File: src/rtl/imem_loader_pkg.sv
// Shared types and constants for the boot-time instruction-memory loader.
package imem_loader_pkg;

  localparam int WORD_W         = 32;
  localparam int BYTES_PER_WORD = 4;

  typedef enum logic [2:0] {
    ST_IDLE  = 3'd0,
    ST_RECV  = 3'd1,
    ST_WRITE = 3'd2,
    ST_CHECK = 3'd3,
    ST_DONE  = 3'd4,
    ST_ERR   = 3'd5
  } state_t;

endpackage

File: src/rtl/loader_word_assembler.sv
// Packs accepted bytes little-endian into a 32-bit word and keeps a running XOR checksum.
module loader_word_assembler
  import imem_loader_pkg::*;
(
  input  logic              clk,
  input  logic              rst,
  input  logic              clear,
  input  logic              accept,
  input  logic [7:0]        data,
  output logic [WORD_W-1:0] word,
  output logic              word_full,
  output logic [7:0]        chk
);

  localparam int CNT_BITS = $clog2(BYTES_PER_WORD);

  logic [CNT_BITS-1:0] byte_cnt;

  // byte_cnt wraps to 0 after the last byte, so the next word starts cleanly.
  always_ff @(posedge clk or negedge rst) begin
    if (!rst) begin
      byte_cnt <= '0;
      word     <= '0;
      chk      <= '0;
    end else if (clear) begin
      byte_cnt <= '0;
      word     <= '0;
      chk      <= '0;
    end else if (accept) begin
      word[{byte_cnt, 3'b000} +: 8] <= data;
      chk                           <= chk ^ data;
      byte_cnt                      <= byte_cnt + CNT_BITS'(1);
    end
  end

  assign word_full = accept && (byte_cnt == CNT_BITS'(BYTES_PER_WORD - 1));

endmodule

File: src/rtl/imem_loader.sv
// Boot loader: streams bytes into instruction memory words, verifies an XOR checksum, gates core reset.
// Handshake: a byte transfers on a rising edge only when byte_valid && byte_ready; otherwise nothing changes.
module imem_loader
  import imem_loader_pkg::*;
#(
  parameter int          WORDS      = 256,
  parameter int          CNT_W      = 9,
  parameter logic [31:0] START_ADDR = 32'h0000_0000
) (
  input  logic              clk,
  input  logic              rst,
  input  logic              start,
  input  logic [CNT_W-1:0]  num_words,
  input  logic              byte_valid,
  input  logic [7:0]        byte_data,
  output logic              byte_ready,
  output logic              imem_we,
  output logic [31:0]       imem_addr,
  output logic [WORD_W-1:0] imem_wdata,
  output logic              busy,
  output logic              done,
  output logic              error,
  output logic              core_rst,
  output logic [2:0]        dbg_state
);

  state_t            state, state_nxt;
  logic [CNT_W-1:0]  n_q;
  logic [CNT_W-1:0]  word_idx;
  logic [CNT_W-1:0]  n_sat;
  logic [31:0]       addr_q;
  logic              load;
  logic              asm_accept;
  logic              asm_full;
  logic [7:0]        asm_chk;
  logic              word_last;

  assign n_sat      = (num_words > CNT_W'(WORDS)) ? CNT_W'(WORDS) : num_words;
  assign load       = start && (state == ST_IDLE || state == ST_DONE || state == ST_ERR);
  assign asm_accept = byte_valid && (state == ST_RECV);
  assign word_last  = (word_idx + CNT_W'(1)) == n_q;

  loader_word_assembler u_asm (
    .clk       (clk),
    .rst       (rst),
    .clear     (load),
    .accept    (asm_accept),
    .data      (byte_data),
    .word      (imem_wdata),
    .word_full (asm_full),
    .chk       (asm_chk)
  );

  // word_idx and the address only advance when another word follows, so they stay within n-1.
  always_ff @(posedge clk or negedge rst) begin
    if (!rst) begin
      state    <= ST_IDLE;
      n_q      <= '0;
      word_idx <= '0;
      addr_q   <= START_ADDR;
    end else begin
      state <= state_nxt;
      if (load) begin
        n_q      <= n_sat;
        word_idx <= '0;
        addr_q   <= START_ADDR;
      end else if (state == ST_WRITE && !word_last) begin
        word_idx <= word_idx + CNT_W'(1);
        addr_q   <= addr_q + 32'd4;
      end
    end
  end

  always_comb begin
    state_nxt  = state;
    byte_ready = 1'b0;
    imem_we    = 1'b0;
    busy       = 1'b0;
    done       = 1'b0;
    error      = 1'b0;
    core_rst   = 1'b0;
    unique case (state)
      ST_IDLE: begin
        if (start) state_nxt = (n_sat == '0) ? ST_CHECK : ST_RECV;
      end
      ST_RECV: begin
        byte_ready = 1'b1;
        busy       = 1'b1;
        if (asm_full) state_nxt = ST_WRITE;
      end
      ST_WRITE: begin
        imem_we   = 1'b1;
        busy      = 1'b1;
        state_nxt = word_last ? ST_CHECK : ST_RECV;
      end
      ST_CHECK: begin
        byte_ready = 1'b1;
        busy       = 1'b1;
        if (byte_valid) state_nxt = (byte_data == asm_chk) ? ST_DONE : ST_ERR;
      end
      ST_DONE: begin
        done     = 1'b1;
        core_rst = 1'b1;
        if (start) state_nxt = (n_sat == '0) ? ST_CHECK : ST_RECV;
      end
      ST_ERR: begin
        error = 1'b1;
        if (start) state_nxt = (n_sat == '0) ? ST_CHECK : ST_RECV;
      end
      default: state_nxt = ST_IDLE;
    endcase
  end

  assign imem_addr = addr_q;
  assign dbg_state = state;

endmodule
File: config.mk
export PLATFORM = ihp-sg13g2
export DESIGN_NAME = imem_loader
export DESIGN_NICKNAME = d
export VERILOG_FILES = /design/src/rtl/imem_loader_pkg.sv /design/src/rtl/loader_word_assembler.sv /design/src/rtl/imem_loader.sv
export SDC_FILE = /design/constraint.sdc
export NUM_CORES = 1
export LEC_CHECK = 0
export ABC_CLOCK_PERIOD_IN_PS = 2600
export BUFFER_PORTS_ARGS = -buffer_cell sg13g2_buf_2
export CORE_ASPECT_RATIO = 0.7
export CORE_MARGIN = 22
export CORE_UTILIZATION = 55
export CTS_CLUSTER_DIAMETER = 80
export DETAILED_ROUTE_END_ITERATION = 6
export PLACE_DENSITY = 0.8
export SLEW_MARGIN = 25
export SYNTH_ARGS = -nofsm -noshare
export SYNTH_HDL_FRONTEND = slang
export SYNTH_HIERARCHICAL = 1
export SYNTH_SLANG_ARGS = --single-unit
File: constraint.sdc
create_clock -name clk -period 2.6 [get_ports clk]
set_clock_uncertainty 0.2 [all_clocks]
set_input_delay 0.52 -clock clk [delete_from_list [all_inputs] [get_ports clk]]
set_output_delay 0.52 -clock clk [all_outputs]
set_load 0.02 [all_outputs]
==> flow_summary_export.csv, run 1 <==
group,metric,value,unit
pwr,powerDensity,498,nW/um^2
setup_path,critPathLaunchType,"flip-flop",
synth,synth_top_area_share,51.2,%
timing,finalHoldViolations,0,
pwr,switchingPower,1.30,mW
outcome,violations,"max-fanout violations",
global_routing,grt_pass1_wl,27600,um
setup_path,slowest_stage,"a221oi_1",
clock_tree,clk_latency,0.30,ns
synth,synth_comb_area_leader,"simple AND/OR/NAND/NOR gates",
synth,synth_area_leaders,"dfrbpq_1 51%, mux2_1 5.9%, o21ai_1 5.1%, nand2_1 4.7%, a21oi_1 4.0%",
cells_and_area,fin_nets,666,
clock_tree,max-clock-path-buffers,2,
setup_path,crit_fanout,8,
timing,setup_viol,0,
cells_and_area,drive_above_1_share,18.3,%
outcome,status,"finished, violations left",
synth,ys_seq_area_share,51.2,%
synth,synth_warnings,4,
clock_tree,cts_tree,"done",
timing,fin_setup_tns,0,ns
setup_path,worstPathArrival,2.28,ns
placement,dp_hpwl,13800,um
synth,synth.distinct_cells,37,
pwr,switching_share,24.8,%
clock_tree,cts_resized,0,
global_routing,grt_max_degree,17,
route,drc,0,
synth,synthTopCellsByCount,"93 x dfrbpq_1, 58 x nand2_1, 50 x o21ai_1",
route,routedWlPerCell,27.3,um
placement,dp_slack,0.347,ns
setup_path,cp_cell_sequence,"nand4_1 > nor2_2 > mux2_1 > a221oi_1 > a21o_2 > buf_1 > nand2_2 > o21ai_1",
clock_tree,clock_sinks,93,
pwr,p_int,3.94,mW
die,core,15500,sq um
cells_and_area,diodes,0,
synth,synth_seq_cells,93,
synth,syn_inst,519,
job,maxCapViolCount,0,
route,dr.pass1.iters,4,
clock_tree,numCtsBuffers,17,
synth,synthFlopType,"dfrbpq_1",
route,vias,4052,
global_routing,antenna_found_initial,0,
synth,avgSynthCellArea,17.1,sq um
timing,finalCritPeriodShare,89.3,%
route,metal2Wirelength,8690,um
timing,setup_slack,0.278,ns
route,routed_wl,17700,um
global_routing,grt_remaining_overflow,0,
synth,synthMuxAreaShare,5.92,%
timing,fmax,0.431,GHz
die,die-area,29500,sq um
setup_path,max_stage_delay,0.47,ns
route,detailedRoute.firstIterationViolations,236,
setup_path,end_kind,"flip-flop",
placement,place.gp.congestion,0.550,
pwr,leakagePower,379,nW
route,via_per_inst,6.27,
setup_path,crit_type,"flip-flop to flip-flop",
timing,fin_crit,2.32,ns
cells_and_area,syn2layout_area_growth,18.2,%
clock_tree,cts_root_buffer,"buf_8",
die,start_util,57.5,%
die,tap_cells,0,
pwr,pwr-share-seq,50.6,%
synth,synthXorXnorAreaFrac,4.57,%
pwr,clkPwrFrac,25.7,%
route,wl_metal3,8440,um
timing,timing.hold.ws,0.0987,ns
die,die_height,150,um
timing,slew_violations,0,
synth,synth-simple-area-share,22.2,%
clock_tree,cts_setup_buffers,0,
global_routing,grt_use_total,8.17,%
synth,yosysTopAreaCell,"dfrbpq_1",
worst_hold_path,holdCritPathClass,"flip-flop to flip-flop",
die,rows,27,
clock_tree,holdBufCountCts,0,
global_routing,grt_pass1_vias,4232,
clock_tree,htree_levels,4,
die,die_x,196,um
timing,rsz0062_at_grt,"no",
route,ant_nets,0,
pwr,ir_worst_vdd,3.86,mV
timing,slew_headroom,78.0,%
placement,io_buffers,91,
timing,worst_pin_slew,0.551,ns
clock_tree,clk_pin_slew,0.03,ns
route,wl_metal4,540,um
die,pin_count,94,
synth,yosysMostFrequentCell,"dfrbpq_1",
timing,fanout_violations,1,
synth,synth_compound_area_share,11.5,%
pwr,pwr-share-comb,23.6,%
setup_path,required,2.56,ns
synth,syn_area,8890,sq um
## final timing paths
check | from | to | slack, ns | depth (start not counted)
worst min-delay path | n_q[3] | n_q[3] | 0.1 | 2
worst max-delay path | word_idx[0] | word_idx[1] | 0.28 | 8
worst min register to register | n_q[3] | n_q[3] | 0.1 | 2
max in group asynchronous | rst | word_idx[6] | 1.29 | 4
min in group asynchronous | rst | u_asm/byte_cnt[1] | 0.46 | 2
worst max register to register | word_idx[0] | word_idx[1] | 0.28 | 8
## flip-flops by register name, indices dropped and copies added, names as in the netlist
name,cells
word_idx,9
u_asm/word,32
imem_addr,30
u_asm/byte_cnt,2
dbg_state,3
n_q,9
u_asm/chk,8
## kinds of logic (layout without fill, tap and decap cells)
logic type / count (synthesis) / after routing
AO/OA/AOI/OAI: 106 / 106
XOR/XNOR: 28 / 28
buffers and inverters: 46 / 172
flip-flops: 93 / 93
multiplexers: 29 / 29
other: 1 / 2
AND/OR/NAND/NOR: 216 / 216
## power groups by stage
stage,Clock (mW),Sequential (mW),Combinational [mW]
after floorplan,0,2.75,0.728
after global placement,0,2.66,1.20
after detailed placement,0,2.67,1.24
after CTS,1.36,2.65,1.25
after global routing,1.42,2.68,1.34
final,1.35,2.65,1.24
## cells in the final DEF, fill, tap and decap left out, drive strengths merged
cell type  count
and3           2
or2            9
tielo          2
xnor2         14
mux2          29
buf          150
or4            1
nand4         10
or3           17
inv           22
nor4           5
nand3         17
o21ai         50
xor2          14
nor2b         36
a221oi         2
nand2b        11
nand3b         8
nor2          25
a22oi          2
and2           8
dfrbpq        93
a21o          12
a21oi         40
nand2         60
nor3           4
and4           3
## area by class of cell
class	instances	area, sq um
clock buffer	17	749
inverter	19	111
multi-input combinational	379	3930
tie	2	14.5
clock inverter	3	16.3
fill	734	4970
sequential	93	4560
timing repair buffer	133	1130
## worst max-delay path: cells and delay by family (launching register included)
kind	cells	cell delay [ns]
multiplexers	1	0.18
AO/OA/AOI/OAI	3	0.86
AND/OR/NAND/NOR	3	0.50
flip-flops	1	0.25
buffers and inverters	1	0.19
## metrics by stage
step                      power, mW  util, %  instances  instance area (sq um)
final                          5.24     67.9        646                  10500
after global routing           5.44     67.9        646                  10500
after CTS                      5.27     67.9        646                  10500
after detailed placement       3.91     63.0        626                   9750
after global placement         3.86     63.0        626                   9750
after floorplan                3.48        -        520                   8900
## layer usage
layer   vias to the layer above  part of all wire [%]  global-route usage (%)
Metal1                     2099                     -                       -
Metal2                     1845                    49                    19.6
Metal3                      108                    48                    13.8
Metal4                        0                   3.1                  0.0470
Metal5                        -                     0                       0
Note: power is estimated with default switching activity, not from simulation.
==> run 2: changes to the inputs <==
Settings changed: PLACE_DENSITY 0.8 to default, PLACE_DENSITY_LB_ADDON from default to 0.3.
==> flow_summary_export.csv, run 2 (synthesis gave the netlist of run 1 again) <==
group,metric,value,unit
timing,finalCritPeriodShare,83.5,%
setup_path,critical_path.top_delay_family,"compound AO/OA/AOI/OAI gates",
route,detailedRoute.firstIterationViolations,270,
die,pin_count,94,
setup_path,worstPathArrival,2.15,ns
timing,fin_setup_tns,0,ns
cells_and_area,final_cell_mix,"95 x buf_2, 93 x dfrbpq_1, 58 x nand2_1, 50 x o21ai_1, 39 x a21oi_1",
route,vias,4035,
die,rows,27,
pwr,pwr-share-seq,50.6,%
cells_and_area,drive_above_1_share,18.7,%
timing,rsz0062_at_grt,"no",
setup_path,end_kind,"flip-flop",
cells_and_area,top_register,"u_asm/word",
route,metal2Wirelength,9020,um
clock_tree,max-clock-path-buffers,2,
pwr,switching_share,24.6,%
clock_tree,cts_setup_buffers,0,
die,tap_cells,0,
timing,fmax,0.461,GHz
die,start_util,57.5,%
clock_tree,htree_levels,4,
timing,fin_crit,2.17,ns
pwr,leakagePower,377,nW
clock_tree,holdBufCountCts,0,
route,ant_nets,0,
clock_tree,cts_root_buffer,"buf_8",
pwr,powerDensity,497,nW/um^2
cells_and_area,largest_reg_flops,32,
pwr,ir_worst_vdd,29.9,mV
timing,fanout_violations,1,
placement,io_buffers,91,
cells_and_area,final_common_cell,"buf_2",
route,wl_metal3,8280,um
pwr,switchingPower,1.28,mW
pwr,p_int,3.94,mW
setup_path,crit_type,"flip-flop to flip-flop",
job,maxCapViolCount,0,
placement,dp_hpwl,13900,um
clock_tree,numCtsBuffers,17,
pwr,pwr-share-comb,23.6,%
clock_tree,cts_tree,"done",
timing,slew_headroom,80.7,%
global_routing,grt_max_degree,17,
setup_path,required,2.58,ns
cells_and_area,fin_nets,666,
die,die_height,150,um
setup_path,critPathBufInv,1,
timing,setup_viol,0,
outcome,violations,"max-fanout violations",
global_routing,antenna_found_initial,0,
setup_path,max_stage_delay,0.42,ns
die,die_x,196,um
clock_tree,clk_pin_slew,0.03,ns
setup_path,slowest_stage,"a221oi_1",
clock_tree,clock_sinks,93,
die,core,15500,sq um
clock_tree,clk_latency,0.30,ns
worst_hold_path,holdCritPathClass,"flip-flop to flip-flop",
setup_path,critPathLaunchType,"flip-flop",
cells_and_area,syn2layout_area_growth,18.3,%
timing,finalHoldViolations,0,
outcome,status,"finished, violations left",
timing,worst_pin_slew,0.484,ns
die,die-area,29500,sq um
setup_path,cp_cell_sequence,"nand4_1 > nor2_2 > mux2_1 > a221oi_1 > a21o_1 > buf_1 > or3_1 > a21oi_1",
route,drc,0,
cells_and_area,final_util,67.9,%
route,routed_wl,17600,um
clock_tree,cts_resized,0,
global_routing,grt_pass1_vias,4241,
global_routing,grt_use_total,8.21,%
route,via_per_inst,6.25,
route,routedWlPerCell,27.3,um
placement,place.gp.congestion,0.553,
pwr,clkPwrFrac,25.8,%
cells_and_area,diodes,0,
route,dr.pass1.iters,4,
global_routing,grt_remaining_overflow,0,
timing,slew_violations,0,
setup_path,crit_fanout,8,
route,wl_metal4,286,um
global_routing,grt_pass1_wl,27800,um
run 2: cell types whose count changed in the layout (fill, tap and decap cells not counted):
cell	before	now
buf_2	92	95
buf_1	41	38
run 2: area by class of cell:
| cell class | count | area [sq um] |
|---|---|---|
| clock buffers | 17 | 749 |
| clock inverters | 3 | 16.3 |
| fillers | 751 | 4960 |
| inverters | 19 | 111 |
| multi-input cells | 379 | 3930 |
| flip-flops and latches | 93 | 4560 |
| tie cells | 2 | 14.5 |
| repair buffers | 133 | 1140 |
run 2: per-layer routing:
metal   vias to the layer above  part of all wire, %  global-route usage, %
Metal2                     1852                   51                   20.2
Metal4                        2                  1.6                 0.0470
Metal1                     2100                    -                      -
Metal3                       81                   47                   13.5
Metal5                        -                0.074                      0
run 2: power groups by stage:
stage	Sequential, mW	Clock, mW	Combinational (mW)
2_1_floorplan	2.75	0	0.728
3_3_place_gp	2.65	0	1.20
3_5_place_dp	2.66	0	1.24
4_1_cts	2.65	1.36	1.25
5_1_grt	2.68	1.42	1.35
6_report	2.65	1.35	1.23
run 2: through the flow:
stage               hold slack (ns)  area (sq um)  power, mW  std cells  worst slack (ns)
finish                        0.101         10500       5.23        646             0.429
global route                  0.119         10500       5.44        646             0.319
CTS                           0.101         10500       5.26        646             0.469
detailed placement           0.0927          9750       3.90        626             0.480
global placement             0.0861          9750       3.85        626             0.560
floorplan                    0.0699          8900       3.48        520             0.800
run 2: path summary, 6_finish.rpt:
| kind | from | to | slack, ns | cells after the start |
|---|---|---|---|---|
| setup / recovery | word_idx[0] | imem_addr[14] | 0.43 | 8 |
| hold / removal | u_asm/word[25] | u_asm/word[25] | 0.10 | 2 |
| setup reg to reg | word_idx[0] | imem_addr[14] | 0.43 | 8 |
| hold reg to reg | u_asm/word[25] | u_asm/word[25] | 0.10 | 2 |
| max in group asynchronous | rst | dbg_state[0] | 1.29 | 4 |
| min in group asynchronous | rst | u_asm/chk[5] | 0.28 | 1 |
run 2: worst register-to-register path: cells and delay by family (launching register included):
kind / cells / stage delay [ns]
buf+inv: 1 / 0.19
simple gates: 3 / 0.47
mux: 1 / 0.18
flops: 1 / 0.25
compound gates: 3 / 0.76
==> run 3: changes to the inputs <==
Settings changed: ABC_CLOCK_PERIOD_IN_PS 2600 to 1900, CORE_UTILIZATION 55 to 51.
Clock period 2.6 ns to 1.9 ns, I/O delays scaled along.
==> flow_summary_export.csv, run 3 (synthesis gave the netlist of run 1 again) <==
group,metric,value,unit
die,rows,29,
setup_path,reg2reg_from,"imem_addr[4]",
cells_and_area,diodes,0,
pwr,p_int,5.44,mW
route,ant_nets,0,
setup_path,crit_type,"flip-flop to flip-flop",
clock_tree,htree_levels,4,
cells_and_area,fillers,860,
route,detailedRoute.firstIterationViolations,197,
route,routedWlPerCell,26.4,um
die,pin_count,94,
die,core,17300,sq um
route,dr.pass1.iters,4,
clock_tree,clk_latency,0.29,ns
setup_path,reg2reg_slack,0.07,ns
clock_tree,max-clock-path-buffers,2,
outcome,violations,"max-fanout violations",
timing,fin_crit,1.83,ns
cells_and_area,largest_reg_flops,32,
route,via_per_inst,6.10,
timing,slew_headroom,89.3,%
timing,fmax,0.546,GHz
placement,io_buffers,91,
pwr,clkPwrFrac,25.5,%
die,die_height,154,um
clock_tree,numCtsBuffers,17,
global_routing,grt_remaining_overflow,0,
setup_path,crit_fanout,6,
setup_path,rr_endpoint,"imem_addr[31]",
cells_and_area,final_cell_mix,"100 x buf_2, 92 x dfrbpq_1, 58 x nand2_1, 58 x buf_1, 50 x o21ai_1",
job,maxCapViolCount,0,
clock_tree,holdBufCountCts,0,
timing,fanout_violations,1,
global_routing,grt_pass1_vias,4258,
timing,timing.hold.ws,0.0624,ns
setup_path,reg2reg_depth,9,
route,routed_wl,17800,um
worst_hold_path,holdCritPathClass,"primary input to flip-flop",
route,drc,0,
cells_and_area,top_register,"u_asm/word",
pwr,switchingPower,1.78,mW
setup_path,critPathLaunchType,"flip-flop",
global_routing,grt_use_total,7.60,%
cells_and_area,final_common_cell,"buf_2",
route,wl_metal4,211,um
die,tap_cells,0,
cells_and_area,syn2layout_area_growth,21.3,%
setup_path,crit_path_start,"imem_addr[4]",
route,metal2Wirelength,9170,um
cells_and_area,fin_nets,695,
global_routing,antenna_found_initial,0,
setup_path,endpoint,"imem_addr[31]",
timing,slew_violations,0,
pwr,total_power,7.22,mW
timing,finalHoldViolations,0,
setup_path,required,1.87,ns
cells_and_area,drive_above_1_share,20.0,%
pwr,pwr-share-comb,24.6,%
timing,finalCritPeriodShare,96.4,%
global_routing,grt_pass1_wl,27800,um
die,start_util,51.5,%
global_routing,grt_max_degree,17,
pwr,powerDensity,670,nW/um^2
route,wl_metal3,8410,um
route,vias,4120,
die,die-area,31200,sq um
cells_and_area,register_area,4560,sq um
timing,worst_pin_slew,0.269,ns
clock_tree,clock_sinks,93,
pwr,ir_worst_vdd,7.69,mV
pwr,leakagePower,479,nW
placement,dp_hpwl,14000,um
setup_path,end_kind,"flip-flop",
setup_path,worstPathArrival,1.80,ns
outcome,status,"finished, violations left",
timing,setup_viol,0,
timing,fin_setup_tns,0,ns
clock_tree,clk_pin_slew,0.03,ns
pwr,pwr-share-seq,49.8,%
die,die_x,202,um
clock_tree,cts_root_buffer,"buf_8",
placement,place.gp.congestion,0.537,
clock_tree,cts_tree,"done",
cells_and_area,multi_input_area,3940,sq um
pwr,switching_share,24.7,%
==> run 3: cell types whose count changed in the layout (fill, tap and decap cells not counted), sizes merged <==
cell and change:
buf +29
==> run 3: metal layers <==
layer	track usage, %	share of wire, %	vias to the layer above
Metal1	-	-	2154
Metal2	18.1	52	1911
Metal3	12.9	47	55
Metal4	0	1.2	0
Metal5	0	0	-
==> run 3: timing repair <==
item | CTS | global route
gates resized for setup | 0 | 10
endpoints found under the setup margin | 0 | 23
setup buffers | 0 | 13
==> run 3: cell type report <==
type / instances / share of cell area, %
tie: 2 / 0.135
sequential: 93 / 42.3
clock inverter: 3 / 0.151
timing repair buffer: 162 / 12.9
multi-input combinational: 379 / 36.5
inverter: 19 / 1.03
clock buffer: 17 / 6.95
==> run 3: power by group through the flow <==
stage / Clock, mW / Combinational (mW) / Sequential, mW
2_1_floorplan: 0 / 0.996 / 3.76
3_3_place_gp: 0 / 1.71 / 3.61
3_5_place_dp: 0 / 1.76 / 3.62
4_1_cts: 1.87 / 1.77 / 3.60
5_1_grt: 1.94 / 1.95 / 3.64
6_report: 1.84 / 1.78 / 3.60
==> run 3: per-stage QoR <==
stage                     util [%]  worst slack (ns)  instance area (sq um)  std cells
after global routing          62.5           -0.0187                  10800        675
after CTS                     61.8            0.0584                  10700        662
after detailed placement      57.3            0.0572                   9890        642
after floorplan                  -             0.220                   8900        520
final                         62.5            0.0681                  10800        675
after global placement        57.3            0.0909                   9890        642
==> run 3: worst min-delay path by stage <==
stage,start,to,slack (ns),cells past startpoint
after detailed placement,u_asm/word[27],u_asm/word[27],0.09,2
after global routing,start,dbg_state[2],0.05,2
after floorplan,n_q[2],n_q[2],0.07,2
after CTS,start,dbg_state[2],0.05,2
final,start,dbg_state[2],0.06,2
after global placement,u_asm/word[24],u_asm/word[24],0.09,2
==> run 3: worst max-delay path: stages, from the launching register on <==
cell and delay (ns):
dfrbpq_1 0.23, and4_2 0.23, nand3_1 0.11, buf_4 0.11, nor4_1 0.16, nand4_1 0.14, a21o_2 0.18, buf_2 0.11
or3_1 0.15, a21oi_1 0.08
